<file path="src/rtl/column_pkg.sv">
// Shared types and helpers for the column selector: FSM state encoding and
// the one-hot to 1-based column decode.
package column_pkg;

   localparam int MAX_COLS  = 15;
   localparam int MAX_COL_W = 4;

   typedef enum logic [1:0] {
      ST_RELEASE = 2'd0,
      ST_IDLE    = 2'd1,
      ST_OFFER   = 2'd2
   } col_state_e;

   // Returns the 1-based index of the single set bit, or 0 when the vector is
   // empty or has more than one bit set.
   function automatic logic [MAX_COL_W-1:0] onehot_to_col(input logic [MAX_COLS-1:0] vec);
      logic [MAX_COL_W-1:0] idx;
      int unsigned          ones;
      idx  = '0;
      ones = 0;
      for (int i = 0; i < MAX_COLS; i++) begin
         if (vec[i]) begin
            ones = ones + 1;
            idx  = MAX_COL_W'(i + 1);
         end
      end
      if (ones != 1) begin
         idx = '0;
      end
      return idx;
   endfunction

endpackage

</file>
<file path="src/rtl/switch_debouncer.sv">
// Two-flop synchroniser followed by a stability filter: the debounced vector
// only follows the synchronised switches once they hold still long enough.
module switch_debouncer
   import column_pkg::*;
#(
   parameter int WIDTH           = 8,
   parameter int DEBOUNCE_CYCLES = 4
) (
   input  logic             clk,
   input  logic             reset_n,
   input  logic [WIDTH-1:0] i_sw,
   output logic [WIDTH-1:0] o_deb,
   output logic             o_settled
);

   localparam int             CNT_W = 16;
   localparam logic [CNT_W-1:0] LOAD  = CNT_W'(DEBOUNCE_CYCLES - 1);

   logic [WIDTH-1:0] r_sync1;
   logic [WIDTH-1:0] r_sync2;
   logic [WIDTH-1:0] r_cand;
   logic [WIDTH-1:0] r_deb;
   logic [CNT_W-1:0] r_cnt;
   logic             r_settled;

   // r_cand resets to all-ones so the first post-reset sample always counts as
   // a change; a switch held through reset is then seen as already pressed.
   always_ff @(posedge clk or negedge reset_n) begin
      if (!reset_n) begin
         r_sync1   <= '0;
         r_sync2   <= '0;
         r_cand    <= '1;
         r_deb     <= '0;
         r_cnt     <= '0;
         r_settled <= 1'b0;
      end else begin
         r_sync1 <= i_sw;
         r_sync2 <= r_sync1;
         if (r_sync2 != r_cand) begin
            r_cand <= r_sync2;
            if (DEBOUNCE_CYCLES == 1) begin
               r_deb     <= r_sync2;
               r_settled <= 1'b1;
               r_cnt     <= '0;
            end else begin
               r_cnt <= LOAD;
            end
         end else if (r_cnt != '0) begin
            r_cnt <= r_cnt - CNT_W'(1);
            if (r_cnt == CNT_W'(1)) begin
               r_deb     <= r_cand;
               r_settled <= 1'b1;
            end
         end
      end
   end

   assign o_deb     = r_deb;
   assign o_settled = r_settled;

endmodule

</file>
<file path="src/rtl/column_selector.sv">
// Turns debounced column switches into a single registered move offer or a
// one-cycle reject pulse per switch activation.
//
//   state      | meaning
//   -----------+-----------------------------------------------------------
//   RELEASE    | waiting for all switches to read released (debounced zero)
//   IDLE       | armed; decides on the next debounced non-zero pattern
//   OFFER      | move offered; held until move_ready
module column_selector
   import column_pkg::*;
#(
   parameter int  NUM_COLS        = 8,
   parameter int  DEBOUNCE_CYCLES = 4,
   localparam int COL_W           = $clog2(NUM_COLS + 1)
) (
   input  logic                clk,
   input  logic                reset_n,
   input  logic [NUM_COLS-1:0] sw,
   input  logic [NUM_COLS-1:0] col_full,
   input  logic                move_ready,
   output logic                move_valid,
   output logic [COL_W-1:0]    column,
   output logic                reject_full,
   output logic                reject_multi
);

   if (NUM_COLS < 2 || NUM_COLS > MAX_COLS) begin : g_bad_num_cols
      $error("column_selector: NUM_COLS out of range 2..15");
   end
   if (DEBOUNCE_CYCLES < 1 || DEBOUNCE_CYCLES > 65535) begin : g_bad_debounce
      $error("column_selector: DEBOUNCE_CYCLES out of range 1..65535");
   end

   logic [NUM_COLS-1:0]  w_deb;
   logic                 w_settled;
   logic [MAX_COLS-1:0]  w_deb_ext;
   logic [MAX_COL_W-1:0] w_col_raw;
   logic [COL_W-1:0]     w_deb_col;
   logic                 w_full_hit;

   col_state_e           r_state;
   logic                 r_move_valid;
   logic [COL_W-1:0]     r_column;
   logic                 r_rej_full;
   logic                 r_rej_multi;

   col_state_e           w_state_nxt;
   logic                 w_valid_nxt;
   logic [COL_W-1:0]     w_col_nxt;
   logic                 w_rej_full_nxt;
   logic                 w_rej_multi_nxt;

   switch_debouncer #(
      .WIDTH           (NUM_COLS),
      .DEBOUNCE_CYCLES (DEBOUNCE_CYCLES)
   ) u_debouncer (
      .clk       (clk),
      .reset_n   (reset_n),
      .i_sw      (sw),
      .o_deb     (w_deb),
      .o_settled (w_settled)
   );

   assign w_deb_ext  = MAX_COLS'(w_deb);
   assign w_col_raw  = onehot_to_col(w_deb_ext);
   assign w_deb_col  = COL_W'(w_col_raw);
   // With a one-hot pattern this is exactly col_full of the selected column.
   assign w_full_hit = |(w_deb & col_full);

   always_ff @(posedge clk or negedge reset_n) begin
      if (!reset_n) begin
         r_state      <= ST_RELEASE;
         r_move_valid <= 1'b0;
         r_column     <= '0;
         r_rej_full   <= 1'b0;
         r_rej_multi  <= 1'b0;
      end else begin
         r_state      <= w_state_nxt;
         r_move_valid <= w_valid_nxt;
         r_column     <= w_col_nxt;
         r_rej_full   <= w_rej_full_nxt;
         r_rej_multi  <= w_rej_multi_nxt;
      end
   end

   always_comb begin
      w_state_nxt     = r_state;
      w_valid_nxt     = r_move_valid;
      w_col_nxt       = r_column;
      w_rej_full_nxt  = 1'b0;
      w_rej_multi_nxt = 1'b0;
      case (r_state)
         ST_RELEASE: begin
            if (w_settled && (w_deb == '0)) begin
               w_state_nxt = ST_IDLE;
            end
         end
         ST_IDLE: begin
            if (w_deb != '0) begin
               w_state_nxt = ST_RELEASE;
               if (w_deb_col == '0) begin
                  w_rej_multi_nxt = 1'b1;
               end else if (w_full_hit) begin
                  w_rej_full_nxt = 1'b1;
               end else begin
                  w_valid_nxt = 1'b1;
                  w_col_nxt   = w_deb_col;
                  w_state_nxt = ST_OFFER;
               end
            end
         end
         ST_OFFER: begin
            if (move_ready) begin
               w_valid_nxt = 1'b0;
               w_col_nxt   = '0;
               w_state_nxt = ST_RELEASE;
            end
         end
         default: begin
            w_valid_nxt = 1'b0;
            w_col_nxt   = '0;
            w_state_nxt = ST_RELEASE;
         end
      endcase
   end

   assign move_valid   = r_move_valid;
   assign column       = r_column;
   assign reject_full  = r_rej_full;
   assign reject_multi = r_rej_multi;

endmodule

</file>
<file path="config.mk">
export PLATFORM = ihp-sg13g2
export DESIGN_NAME = column_selector
export DESIGN_NICKNAME = d
export VERILOG_FILES = /design/src/rtl/column_pkg.sv /design/src/rtl/switch_debouncer.sv /design/src/rtl/column_selector.sv
export SDC_FILE = /design/constraint.sdc
export NUM_CORES = 1
export LEC_CHECK = 0
export BUFFER_PORTS_ARGS = -buffer_cell sg13g2_buf_2
export CORE_ASPECT_RATIO = 2
export CORE_UTILIZATION = 40
export DETAILED_ROUTE_END_ITERATION = 8
export GPL_TIMING_DRIVEN = 1
export HOLD_SLACK_MARGIN = 0.15
export MAX_ROUTING_LAYER = Metal4
export PLACE_DENSITY = 0.61
export SLEW_MARGIN = 20
export SYNTH_ARGS = -nofsm -noshare
export SYNTH_HDL_FRONTEND = slang
export SYNTH_SLANG_ARGS = --single-unit
export TNS_END_PERCENT = 100
</file>
<file path="constraint.sdc">
create_clock -name clk -period 1.5 [get_ports clk]
set_clock_uncertainty 0.05 [all_clocks]
set_input_delay 0.225 -clock clk [delete_from_list [all_inputs] [get_ports clk]]
set_output_delay 0.225 -clock clk [all_outputs]
set_load 0.02 [all_outputs]
</file>
==> results.txt, run 1 <==
GP Congestion = 0.631
final hold violation count = 0
CP cell instances = nor3_2 -> nand4_1 -> or2_1 -> or3_1 -> or4_1 -> a21oi_1
DRC viols = 0
critical path fanouts, max = 5
H-tree depth = 4
Final Util = 0.538
largest net degree at the start of global routing = 17
Place WS = 0.0439 ns
most frequent cell after synthesis = dfrbpq_1
top-area cell type share of the netlist area = 0.639
total number of vias = 1761
Syn Area/Cell = 19.9 µm²
Period minus WS final = 1.41 ns
Tapcells = 0
failing checks = fanout limit
port buffer count = 25
Synth Register Bits = 58
Placeable Area = 10900 µm²
Worst Path Required = 1.61 ns
top post-synthesis cells by count = dfrbpq_1, inv_1, nor2_1, o21ai_1, nand2_1
total die area = 20200 µm²
Clock Tree Root = buf_8
Max VDD drop = 7.81 mV
initial antenna violation count = 0
final period utilization = 0.940
max cap viols = 0
Layout Nets = 324
top post-synthesis cells by area = dfrbpq_1, xnor2_1, o21ai_1, nor2_1, a21oi_1
Mapped Nets = 242
DR WL/cell = 22.2 µm
first-pass GRT wire length = 11400 µm
Leak Pwr = 360 nW
CP endpoint kind = flop
Die Ht = 184 µm
Worst Tran Pin Value = 0.244 ns
Netlist Area Pre-Place = 4450 µm²
final setup margin = 0.0905 ns
count of cell types in the netlist = 29
cells after synthesis = 223
final setup vio count = 0
DR pass1 iterations = 4
CP max-delay cell = nand4_1
Vias/cell = 5.70
worst hold-check path type = reg -> reg
wirelength, routed = 6850 µm
Initial Util = 0.408
Yosys top cell by area = dfrbpq_1
CTS Buf Count = 17
Relative slew margins = 0.903
share of cells above drive strength 1 = 0.165
Startpoint Class = flop
number of buffers and inverters on the critical path = 0
CTS Buffer Depth = 2
register area share after synthesis = 0.639
Slew Limit Fails = 0
grt ovf = 0
initial drt markers = 115
outcome = finished, violations left
CTS sink count = 58
Worst-Skew Late Latency = 0.29 ns
Routed Antenna Nets = 0
family with the most delay on the worst path = simple AND/OR/NAND/NOR gates
IO Pins = 26
Warnings, synthesis = 1
predominant post-synthesis flop cell = dfrbpq_1
max-fanout violation count = 1
Antenna diodes = 0
Cell Pwr Density = 746 nW/µm²
Area growth, synth to finish = 31.7%
clock slew at reported path FFs = 0.03 ns
Crit path largest cell delay = 0.22 ns
GRT Overall Usage = 0.0757
HPWL after DPL = 5100 µm
vias in the first global route = 1833
fmax = 709 MHz
Arr. time, crit path = 1.52 ns
TritonCTS clock tree = done
row cnt = 39
Die Wd = 110 µm
WS Path Type = reg -> reg
[registers in the layout (all words and copies together), names as in the netlist]
register	cells
u_debouncer.r_sync2	8
move_valid	1
u_debouncer.r_sync1	8
u_debouncer.o_settled	1
r_state	2
u_debouncer.r_cand	8
u_debouncer.o_deb	8
column	4
reject_full	1
u_debouncer.r_cnt	16
reject_multi	1
[where the power goes]
part / switching, mW / internal (mW)
Sequential: 0.0108 / 2.10
Combinational: 0.0395 / 0.0483
Clock: 0.570 / 1.60
[worst register-to-register path, delay by kind of cell (launching register included)]
family	cells	stage delay, ns
AO/OA/AOI/OAI	1	0.06
flip-flops	1	0.21
AND/OR/NAND/NOR	5	0.97
[cell type report]
type | instances | area (µm²)
timing repair buffer | 68 | 662
inverter | 19 | 103
fill | 588 | 5040
sequential | 58 | 2840
clock buffer | 17 | 749
clock inverter | 6 | 32.7
multi-input combinational | 141 | 1470
[cell families after synthesis]
| family | count (synthesis) | synth area share |
|---|---|---|
| xor+xnor | 16 | 0.0522 |
| simple gates | 84 | 0.181 |
| flops | 58 | 0.639 |
| mux | 3 | 0.0122 |
| compound gates | 38 | 0.0803 |
| buf+inv | 24 | 0.0355 |
[layout by cell type (no fill, tap or decap)]
cell	synthesis	layout
dfrbpq_1	58	58
buf_2	2	28
buf_1	1	27
inv_1	19	25
nor2_1	19	19
o21ai_1	19	19
buf_16	0	16
nand2_1	15	15
a21oi_1	14	14
xnor2_1	13	13
dlygate4sd3_1	0	13
nor3_1	12	12
nand4_1	5	5
or4_1	4	4
nand2b_1	4	4
nor4_1	6	4
a22oi_1	4	4
or3_1	4	4
xor2_1	3	3
nand3_1	3	3
mux2_1	3	3
nor4_2	1	3
or2_1	3	3
nand3b_1	2	2
nor3_2	2	2
a221oi_1	1	1
and4_1	1	1
and2_1	1	1
nor2b_1	1	1
or4_2	1	1
buf_8	0	1
[layer usage]
metal   track usage  wire [µm]  vias to the layer above
Metal2        0.165       4390                      753
Metal1            -          -                      991
Metal3       0.0658       2400                       17
Metal5            -          0                        -
Metal4            0         67                        0
[final timing paths]
kind,slack (ns),endpoint,depth (start not counted),startpoint
setup reg to reg,0.09,u_debouncer.r_cnt[13],6,u_debouncer.r_cnt[5]
hold reg to reg,0.14,u_debouncer.r_sync2[7],0,u_debouncer.r_sync1[7]
max in group asynchronous,0.86,u_debouncer.r_cnt[7],3,reset_n
hold / removal,0.14,u_debouncer.r_sync2[7],0,u_debouncer.r_sync1[7]
setup / recovery,0.09,u_debouncer.r_cnt[13],6,u_debouncer.r_cnt[5]
min in group asynchronous,0.24,u_debouncer.r_cnt[14],2,reset_n
[metrics by stage]
stage | instance area (µm²) | power [mW] | std cells | TNS [ns] | hold slack [ns]
after floorplan | 4450 | 2.14 | 223 | 0 | 0.134
after global placement | 4820 | 2.19 | 270 | 0 | 0.134
after detailed placement | 4820 | 2.19 | 270 | 0 | 0.134
after CTS | 5810 | 4.40 | 306 | 0 | 0.151
after global routing | 5860 | 4.49 | 309 | -0.0329 | 0.155
final | 5860 | 4.37 | 309 | 0 | 0.145
[what timing repair did]
item | 4_1_cts | 5_1_grt
gates resized for setup | 0 | 3
setup endpoints to repair | 0 | 18
hold buffers | 13 | 0
hold endpoints to repair | 13 | 0
setup buffers | 0 | 3
No activity file was read; power rests on OpenSTA's default activity.
==> inputs of run 2 (changes only) <==
Settings changed: ABC_AREA from default to 1, CORE_MARGIN from default to 25, SLEW_MARGIN 20 to default.
==> run 2 against run 1 <==
  * The run still ends with fanout limit unresolved
  * Area after synthesis up 1.9%
  * Fmax down 4.8%
  * Register-to-register slack worse by 0.07 ns
  * Largest cell class unchanged
  * Largest power group unchanged
==> results.txt, run 2 <==
GP Congestion = 0.613 (was 0.631)
Area growth, synth to finish = 35.4% (was 31.7%)
Final Util = 0.559 (was 0.538)
top post-synthesis cells by count = dfrbpq_1, nand2_1, inv_1 (was dfrbpq_1, inv_1, nor2_1, o21ai_1, nand2_1)
Synth Register Bits = 58 (unchanged)
Vias/cell = 5.40 (was 5.70)
Metal4 Routed Length = 364 µm (was 67 µm)
outcome = finished, violations left (unchanged)
first-pass GRT wire length = 11800 µm (was 11400 µm)
max cap viols = 0 (unchanged)
DR WL/cell = 20.6 µm (was 22.2 µm)
CP endpoint kind = flop (unchanged)
Die Wd = 125 µm (was 110 µm)
Mapped Nets = 274 (was 242)
Period minus WS final = 1.48 ns (was 1.41 ns)
Worst Path Required = 1.62 ns (was 1.61 ns)
multi-input logic area = 1540 µm² (was 1470 µm²)
Leak Pwr = 350 nW (was 360 nW)
count of cell types in the netlist = 25 (was 29)
Most flops, register = u_debouncer.r_cnt (unchanged)
Warnings, synthesis = 1 (unchanged)
top-area cell type share of the netlist area = 0.627 (was 0.639)
Syn Area/Cell = 17.8 µm² (was 19.9 µm²)
largest net degree at the start of global routing = 17 (unchanged)
initial drt markers = 96 (was 115)
H-tree depth = 4 (unchanged)
CTS Buf Count = 17 (unchanged)
fmax = 675 MHz (was 709 MHz)
total number of vias = 1911 (was 1761)
Placeable Area = 11000 µm² (was 10900 µm²)
dpl cell area = 4900 µm² (was 4820 µm²)
max-fanout violation count = 1 (unchanged)
top post-synthesis cells by area = dfrbpq_1, nand2_1, inv_1, a21oi_1, nand3_1 (was dfrbpq_1, xnor2_1, o21ai_1, nor2_1, a21oi_1)
critical path fanouts, max = 5 (unchanged)
most common cell after layout, fill and taps aside = dfrbpq_1 (unchanged)
share of cells above drive strength 1 = 0.215 (was 0.165)
Max VDD drop = 11.8 mV (was 7.81 mV)
predominant post-synthesis flop cell = dfrbpq_1 (unchanged)
cell area after layout = 6130 µm² (was 5860 µm²)
Antenna diodes = 0 (unchanged)
fillcell total = 593 (was 588)
clock slew at reported path FFs = 0.03 ns (about the same)
port buffer count = 25 (unchanged)
DP Cell Count = 298 (was 270)
Worst-Skew Late Latency = 0.29 ns (about the same)
most frequent cell after synthesis = dfrbpq_1 (unchanged)
Arr. time, crit path = 1.60 ns (was 1.52 ns)
RSZ-0062 raised after global routing = yes
Routed Antenna Nets = 0 (unchanged)
failing checks = fanout limit (unchanged)
WS Path Type = reg -> reg (unchanged)
Initial Util = 0.413 (was 0.408)
wirelength, routed = 7280 µm (was 6850 µm)
final setup vio count = 0 (unchanged)
Cell Pwr Density = 710 nW/µm² (was 746 nW/µm²)
worst hold-check path type = reg -> reg (unchanged)
cells after synthesis = 255 (was 223)
vias in the first global route = 1863 (was 1833)
register area share after synthesis = 0.627 (was 0.639)
initial antenna violation count = 0 (unchanged)
Register Area = 2850 µm² (was 2840 µm²)
Worst Tran Pin Value = 0.223 ns (was 0.244 ns)
Layout Nets = 369 (was 324)
row cnt = 39 (unchanged)
Netlist Area Pre-Place = 4530 µm² (was 4450 µm²)
DRC viols = 0 (unchanged)
Largest register FFs = 16 (unchanged)
TritonCTS clock tree = done (unchanged)
CTS sink count = 58 (unchanged)
Slew Limit Fails = 0 (unchanged)
routed wl Metal3 = 2400 µm (about the same)
Tapcells = 0 (unchanged)
IO Pins = 26 (unchanged)
grt ovf = 0 (unchanged)
total die area = 25100 µm² (was 20200 µm²)
GRT Overall Usage = 0.0610 (was 0.0757)
Tot Pwr = 4.35 mW (was 4.37 mW)
final period utilization = 0.987 (was 0.940)
Die Ht = 201 µm (was 184 µm)
HPWL after DPL = 5470 µm (was 5100 µm)
Startpoint Class = flop (unchanged)
Yosys top cell by area = dfrbpq_1 (unchanged)
most frequent cells in the layout = dfrbpq_1, nand2_1, inv_1 (was dfrbpq_1, buf_2, buf_1)
wl on Metal2 = 4530 µm (was 4390 µm)
CTS Buffer Depth = 2 (unchanged)
Clock Tree Root = buf_8 (unchanged)
final hold violation count = 0 (unchanged)
DR pass1 iterations = 4 (unchanged)
Relative slew margins = 0.911 (was 0.903)
non-filler cells in the finished layout = 354 (was 309)
-- run 2: cell types whose count changed in the layout (fill, tap and decap cells not counted), sizes merged, moves of 4 or more --
cell	previous run	this run
inv	25	37
dlygate4sd3	13	18
xnor2	13	9
buf	72	77
or3	4	0
nand2	15	60
nand3	3	15
a22oi	4	0
o21ai	19	13
nor3	14	4
or4	5	0
-- run 2: timing repair --
action | in CTS | in global routing
hold endpoints to repair | 20 | 0
pin swaps | 1 | 13
setup buffers | 0 | 15
gates resized for setup | 1 | 16
endpoints found under the setup margin | 6 | 14
hold buffers | 18 | 0
gates cloned | 0 | 0
-- run 2: layout make-up --
class / count / share of cell area
flip-flops and latches: 58 / 0.465
repair buffers: 78 / 0.128
clock buffers: 17 / 0.122
multi-input cells: 164 / 0.251
inverters: 31 / 0.0290
clock inverters: 6 / 0.00532
-- run 2: power breakdown --
group / internal, mW / total (mW) / switching, mW
clock network: 1.60 / 2.17 / 0.566
logic: 0.0505 / 0.0825 / 0.0320
registers: 2.09 / 2.10 / 0.00929
total: 3.75 / 4.35 / 0.607
-- run 2: kinds of logic (layout without fill, tap and decap cells) --
| group | after synthesis | after routing | share of synthesized area |
|---|---|---|---|
| AND/OR/NAND/NOR | 121 | 121 | 0.228 |
| flip-flops | 58 | 58 | 0.627 |
| buffers and inverters | 33 | 132 | 0.0421 |
| AO/OA/AOI/OAI | 32 | 32 | 0.0677 |
| XOR/XNOR | 11 | 11 | 0.0352 |
-- run 2: worst max-delay path, stage by stage, from the launching register on --
cell      delay (ns)
dfrbpq_2        0.21
xor2_1          0.11
nand2_1         0.08
nand2_1         0.06
nand2_2         0.06
nand3_1         0.07
nand2_2         0.08
nand2_2         0.04
nand3_1         0.14
nand2_2         0.06
nand3_1         0.12
nand2_2         0.09
nand2_2         0.10
nand2_1         0.06
nand2_1         0.04
-- run 2: path summary, 6_finish.rpt --
kind	start	depth (start not counted)	end	slack [ns]
setup / recovery	u_debouncer.o_deb[0]	14	column[1]	0.02
hold / removal	u_debouncer.r_sync2[7]	1	u_debouncer.r_cand[7]	0.19
setup reg to reg	u_debouncer.o_deb[0]	14	column[1]	0.02
hold reg to reg	u_debouncer.r_sync2[7]	1	u_debouncer.r_cand[7]	0.19
max in group asynchronous	reset_n	4	u_debouncer.o_deb[5]	0.53
min in group asynchronous	reset_n	2	u_debouncer.r_cnt[13]	0.49
-- run 2: through the flow --
stage | setup TNS, ns | hold WS, ns | setup WS, ns
6_report | 0 | 0.192 | 0.0188
5_1_grt | -0.537 | 0.196 | -0.0901
4_1_cts | 0 | 0.185 | 0.00108
3_5_place_dp | -0.0390 | 0.134 | -0.00951
3_3_place_gp | 0 | 0.134 | 0.0379
2_1_floorplan | 0 | 0.134 | 0.179
-- run 2: routing by layer --
| metal | global-route usage | part of all wire | vias up |
|---|---|---|---|
| Metal5 | - | 0 | - |
| Metal2 | 0.132 | 0.62 | 774 |
| Metal1 | - | - | 1083 |
| Metal3 | 0.0534 | 0.33 | 54 |
| Metal4 | 0 | 0.050 | 0 |
==> inputs of run 3 (changes only) <==
Settings changed: PLACE_DENSITY 0.61 to default, SLEW_MARGIN from default to 20.
==> run 3 against run 2 <==
  * Final cell count is 2.3% higher
  * Worst hold slack worse by 0.048 ns
  * Global-route usage increased by 0.32 points
  * Sequential cell count is the same
  * The run ends with fanout limit, setup timing unresolved
  * Sequential power about the same
  * Fmax down 5.0%
  * Largest cell class unchanged
  * Clock power about the same
  * Highest routed layer unchanged
  * Combinational power shrank 2%
  * Core utilization is 0.45 points higher
==> results.txt, run 3 (synthesized netlist as in run 2, its figures left out) <==
initial antenna violation count = 0 (unchanged)
worst hold-check path type = reg -> reg (unchanged)
Crit path largest cell delay = 0.19 ns (was 0.21 ns)
Worst-Skew Late Latency = 0.29 ns (about the same)
R2R cell count = 17 (was 14)
fmax = 641 MHz (was 675 MHz)
DR WL/cell = 22.1 µm (was 20.6 µm)
HPWL after DPL = 5450 µm (was 5470 µm)
final hold violation count = 0 (unchanged)
CP max-delay cell = dfrbpq_2 (unchanged)
row cnt = 39 (unchanged)
vias in the first global route = 1940 (was 1863)
Most common cell on crit path = buf_1 (was nand2_2)
final setup margin = -0.0598 ns (was 0.0188 ns)
Period minus WS final = 1.56 ns (was 1.48 ns)
largest net degree at the start of global routing = 17 (unchanged)
Die Ht = 201 µm (unchanged)
CTS sink count = 58 (unchanged)
final setup vio count = 5 (was 0)
RSZ-0062 raised after global routing = yes (unchanged)
grt ovf = 0 (unchanged)
wirelength, routed = 7990 µm (was 7280 µm)
IO Pins = 26 (unchanged)
Placeable Area = 11000 µm² (unchanged)
Vias/cell = 5.67 (was 5.40)
Slew Limit Fails = 0 (unchanged)
port buffer count = 25 (unchanged)
Global Route Metal4 Usage = 0.00452 (was 0)
Comb pwr share = 0.019 (about the same)
Internal = 3.74 mW (was 3.75 mW)
most common cell after layout, fill and taps aside = dfrbpq_1 (unchanged)
Max VDD drop = 3.28 mV (was 11.8 mV)
hold path start = u_debouncer.r_sync1[6] (was u_debouncer.r_sync2[7])
Register Area = 2850 µm² (unchanged)
H-tree depth = 4 (unchanged)
Leak Pwr = 346 nW (was 350 nW)
Die Wd = 125 µm (unchanged)
Largest register FFs = 16 (unchanged)
max cap viols = 0 (unchanged)
Metal2 Track Usage GR = 0.135 (was 0.132)
Layout Nets = 377 (was 369)
total die area = 25100 µm² (unchanged)
Most flops, register = u_debouncer.r_cnt (unchanged)
CP endpoint kind = flop (unchanged)
R2R Setup Slk = -0.06 ns (was 0.02 ns)
Relative slew margins = 0.908 (was 0.911)
TritonCTS clock tree = done (unchanged)
Net Sw Power = 608 µW (was 607 µW)
family with the most delay on the worst path = buffers and inverters (was simple AND/OR/NAND/NOR gates)
Arr. time, crit path = 1.67 ns (was 1.60 ns)
dpl cell area = 4880 µm² (was 4900 µm²)
Startpoint Class = flop (unchanged)
Worst R2R End = u_debouncer.r_cnt[2] (was column[1])
Metal3 Resource Use GR = 0.0558 (was 0.0534)
GRT Overall Usage = 0.0642 (was 0.0610)
critical path fanouts, max = 3 (was 5)
switching share of power = 0.140 (about the same)
clock network power share = 0.498 (about the same)
multi-input logic area = 1540 µm² (about the same)
cell area after layout = 6180 µm² (was 6130 µm²)
Worst Hold End = u_debouncer.r_sync2[6] (was u_debouncer.r_cand[7])
most frequent cells in the layout = dfrbpq_1, nand2_1, buf_1 (was dfrbpq_1, nand2_1, inv_1)
failing checks = fanout limit, setup timing (was fanout limit)
Area growth, synth to finish = 36.5% (was 35.4%)
GR peak layer = Metal2 (unchanged)
fillcell total = 578 (was 593)
total number of vias = 2053 (was 1911)
final period utilization = 1.04 (was 0.987)
DRC viols = 0 (unchanged)
number of buffers and inverters on the critical path = 14 (was 0)
share of cells above drive strength 1 = 0.218 (was 0.215)
outcome = finished, violations left (unchanged)
Cell Pwr Density = 704 nW/µm² (was 710 nW/µm²)
CTS Buffer Depth = 2 (unchanged)
Routed Antenna Nets = 0 (unchanged)
RR Startpoint = u_debouncer.r_cnt[1] (was u_debouncer.o_deb[0])
Initial Util = 0.413 (unchanged)
CTS Buf Count = 17 (unchanged)
Antenna diodes = 0 (unchanged)
DR pass1 iterations = 4 (unchanged)
hold depth = 0 (was 1)
initial drt markers = 92 (was 96)
clock slew at reported path FFs = 0.03 ns (about the same)
first-pass GRT wire length = 12300 µm (was 11800 µm)
Worst Path Required = 1.61 ns (was 1.62 ns)
CP cell instances = or2_1 -> buf_1 -> buf_1 -> buf_1 -> buf_1 -> buf_1 -> buf_1 -> buf_1 -> buf_1 -> buf_1 -> buf_1 -> buf_1 -> buf_1 -> buf_1 -> buf_1 -> nand2_1 -> a21oi_1 (was xor2_1 -> nand2_1 -> nand2_1 -> nand2_2 -> nand3_1 -> nand2_2 -> nand2_2 -> nand3_1 -> nand2_2 -> nand3_1 -> nand2_2 -> nand2_2 -> nand2_1 -> nand2_1)
Final Util = 0.564 (was 0.559)
Seq pwr share = 0.483 (about the same)
Clock Tree Root = buf_8 (unchanged)
WS Path Type = reg -> reg (unchanged)
max-fanout violation count = 1 (unchanged)
GP Congestion = 0.622 (was 0.613)
Worst Tran Pin Value = 0.231 ns (was 0.223 ns)
Tapcells = 0 (unchanged)
run 3: changes by cell type in the layout (fill, tap and decap cells not counted):
cell           previous run  this run
a21oi_1                  16        15
buf_1                    33        41
buf_2                    26        28
dlygate4sd3_1            18        16
a21oi_2                   0         1
run 3: power by group through the flow:
stage | clock, mW | sequential (mW) | combinational, mW
final | 2.17 | 2.10 | 0.0811
after global routing | 2.28 | 2.10 | 0.0909
after CTS | 2.20 | 2.10 | 0.0820
after detailed placement | 0 | 2.12 | 0.0565
after global placement | 0 | 2.12 | 0.0554
after floorplan | 0 | 2.12 | 0.0130
run 3: stage by stage:
stage / cells / power (mW) / hold slack, ns / worst slack, ns / setup TNS, ns
floorplan: 255 / 2.13 / 0.134 / 0.179 / 0
global placement: 296 / 2.17 / 0.134 / 0.0699 / 0
detailed placement: 296 / 2.17 / 0.134 / -0.0224 / -0.0750
CTS: 338 / 4.39 / 0.150 / 0.0190 / 0
global route: 362 / 4.47 / 0.157 / -0.171 / -1.09
finish: 362 / 4.35 / 0.145 / -0.0598 / -0.120
run 3: repair_timing:
| item | CTS | global route |
|---|---|---|
| hold buffers | 16 | 0 |
| hold endpoints to repair | 19 | 0 |
| pin swaps | 2 | 12 |
| setup buffers | 3 | 24 |
| setup endpoints to repair | 6 | 14 |
| gates resized for setup | 2 | 17 |
run 3: final cells by class:
type | count | share of cell area
inverters | 31 | 0.0288
repair buffers | 86 | 0.134
clock inverters | 6 | 0.00528
clock buffers | 17 | 0.121
flip-flops and latches | 58 | 0.461
multi-input cells | 164 | 0.250
run 3: worst max path at each step:
stage,start,to,slack [ns],cells after the start
after floorplan,u_debouncer.o_deb[1],column[0],0.18,12
after global placement,u_debouncer.o_deb[0],column[2],0.07,12
after detailed placement,u_debouncer.o_deb[0],column[0],-0.02,14
after CTS,u_debouncer.o_deb[1],column[2],0.02,14
after global routing,u_debouncer.r_cnt[1],u_debouncer.r_cnt[2],-0.17,17
final,u_debouncer.r_cnt[1],u_debouncer.r_cnt[2],-0.06,17
run 3: metal layers:
layer,vias to the layer above,share of wire,wire [µm]
Metal1,1095,-,-
Metal2,874,0.60,4770
Metal3,84,0.33,2640
Metal4,0,0.071,569
Metal5,-,0,0
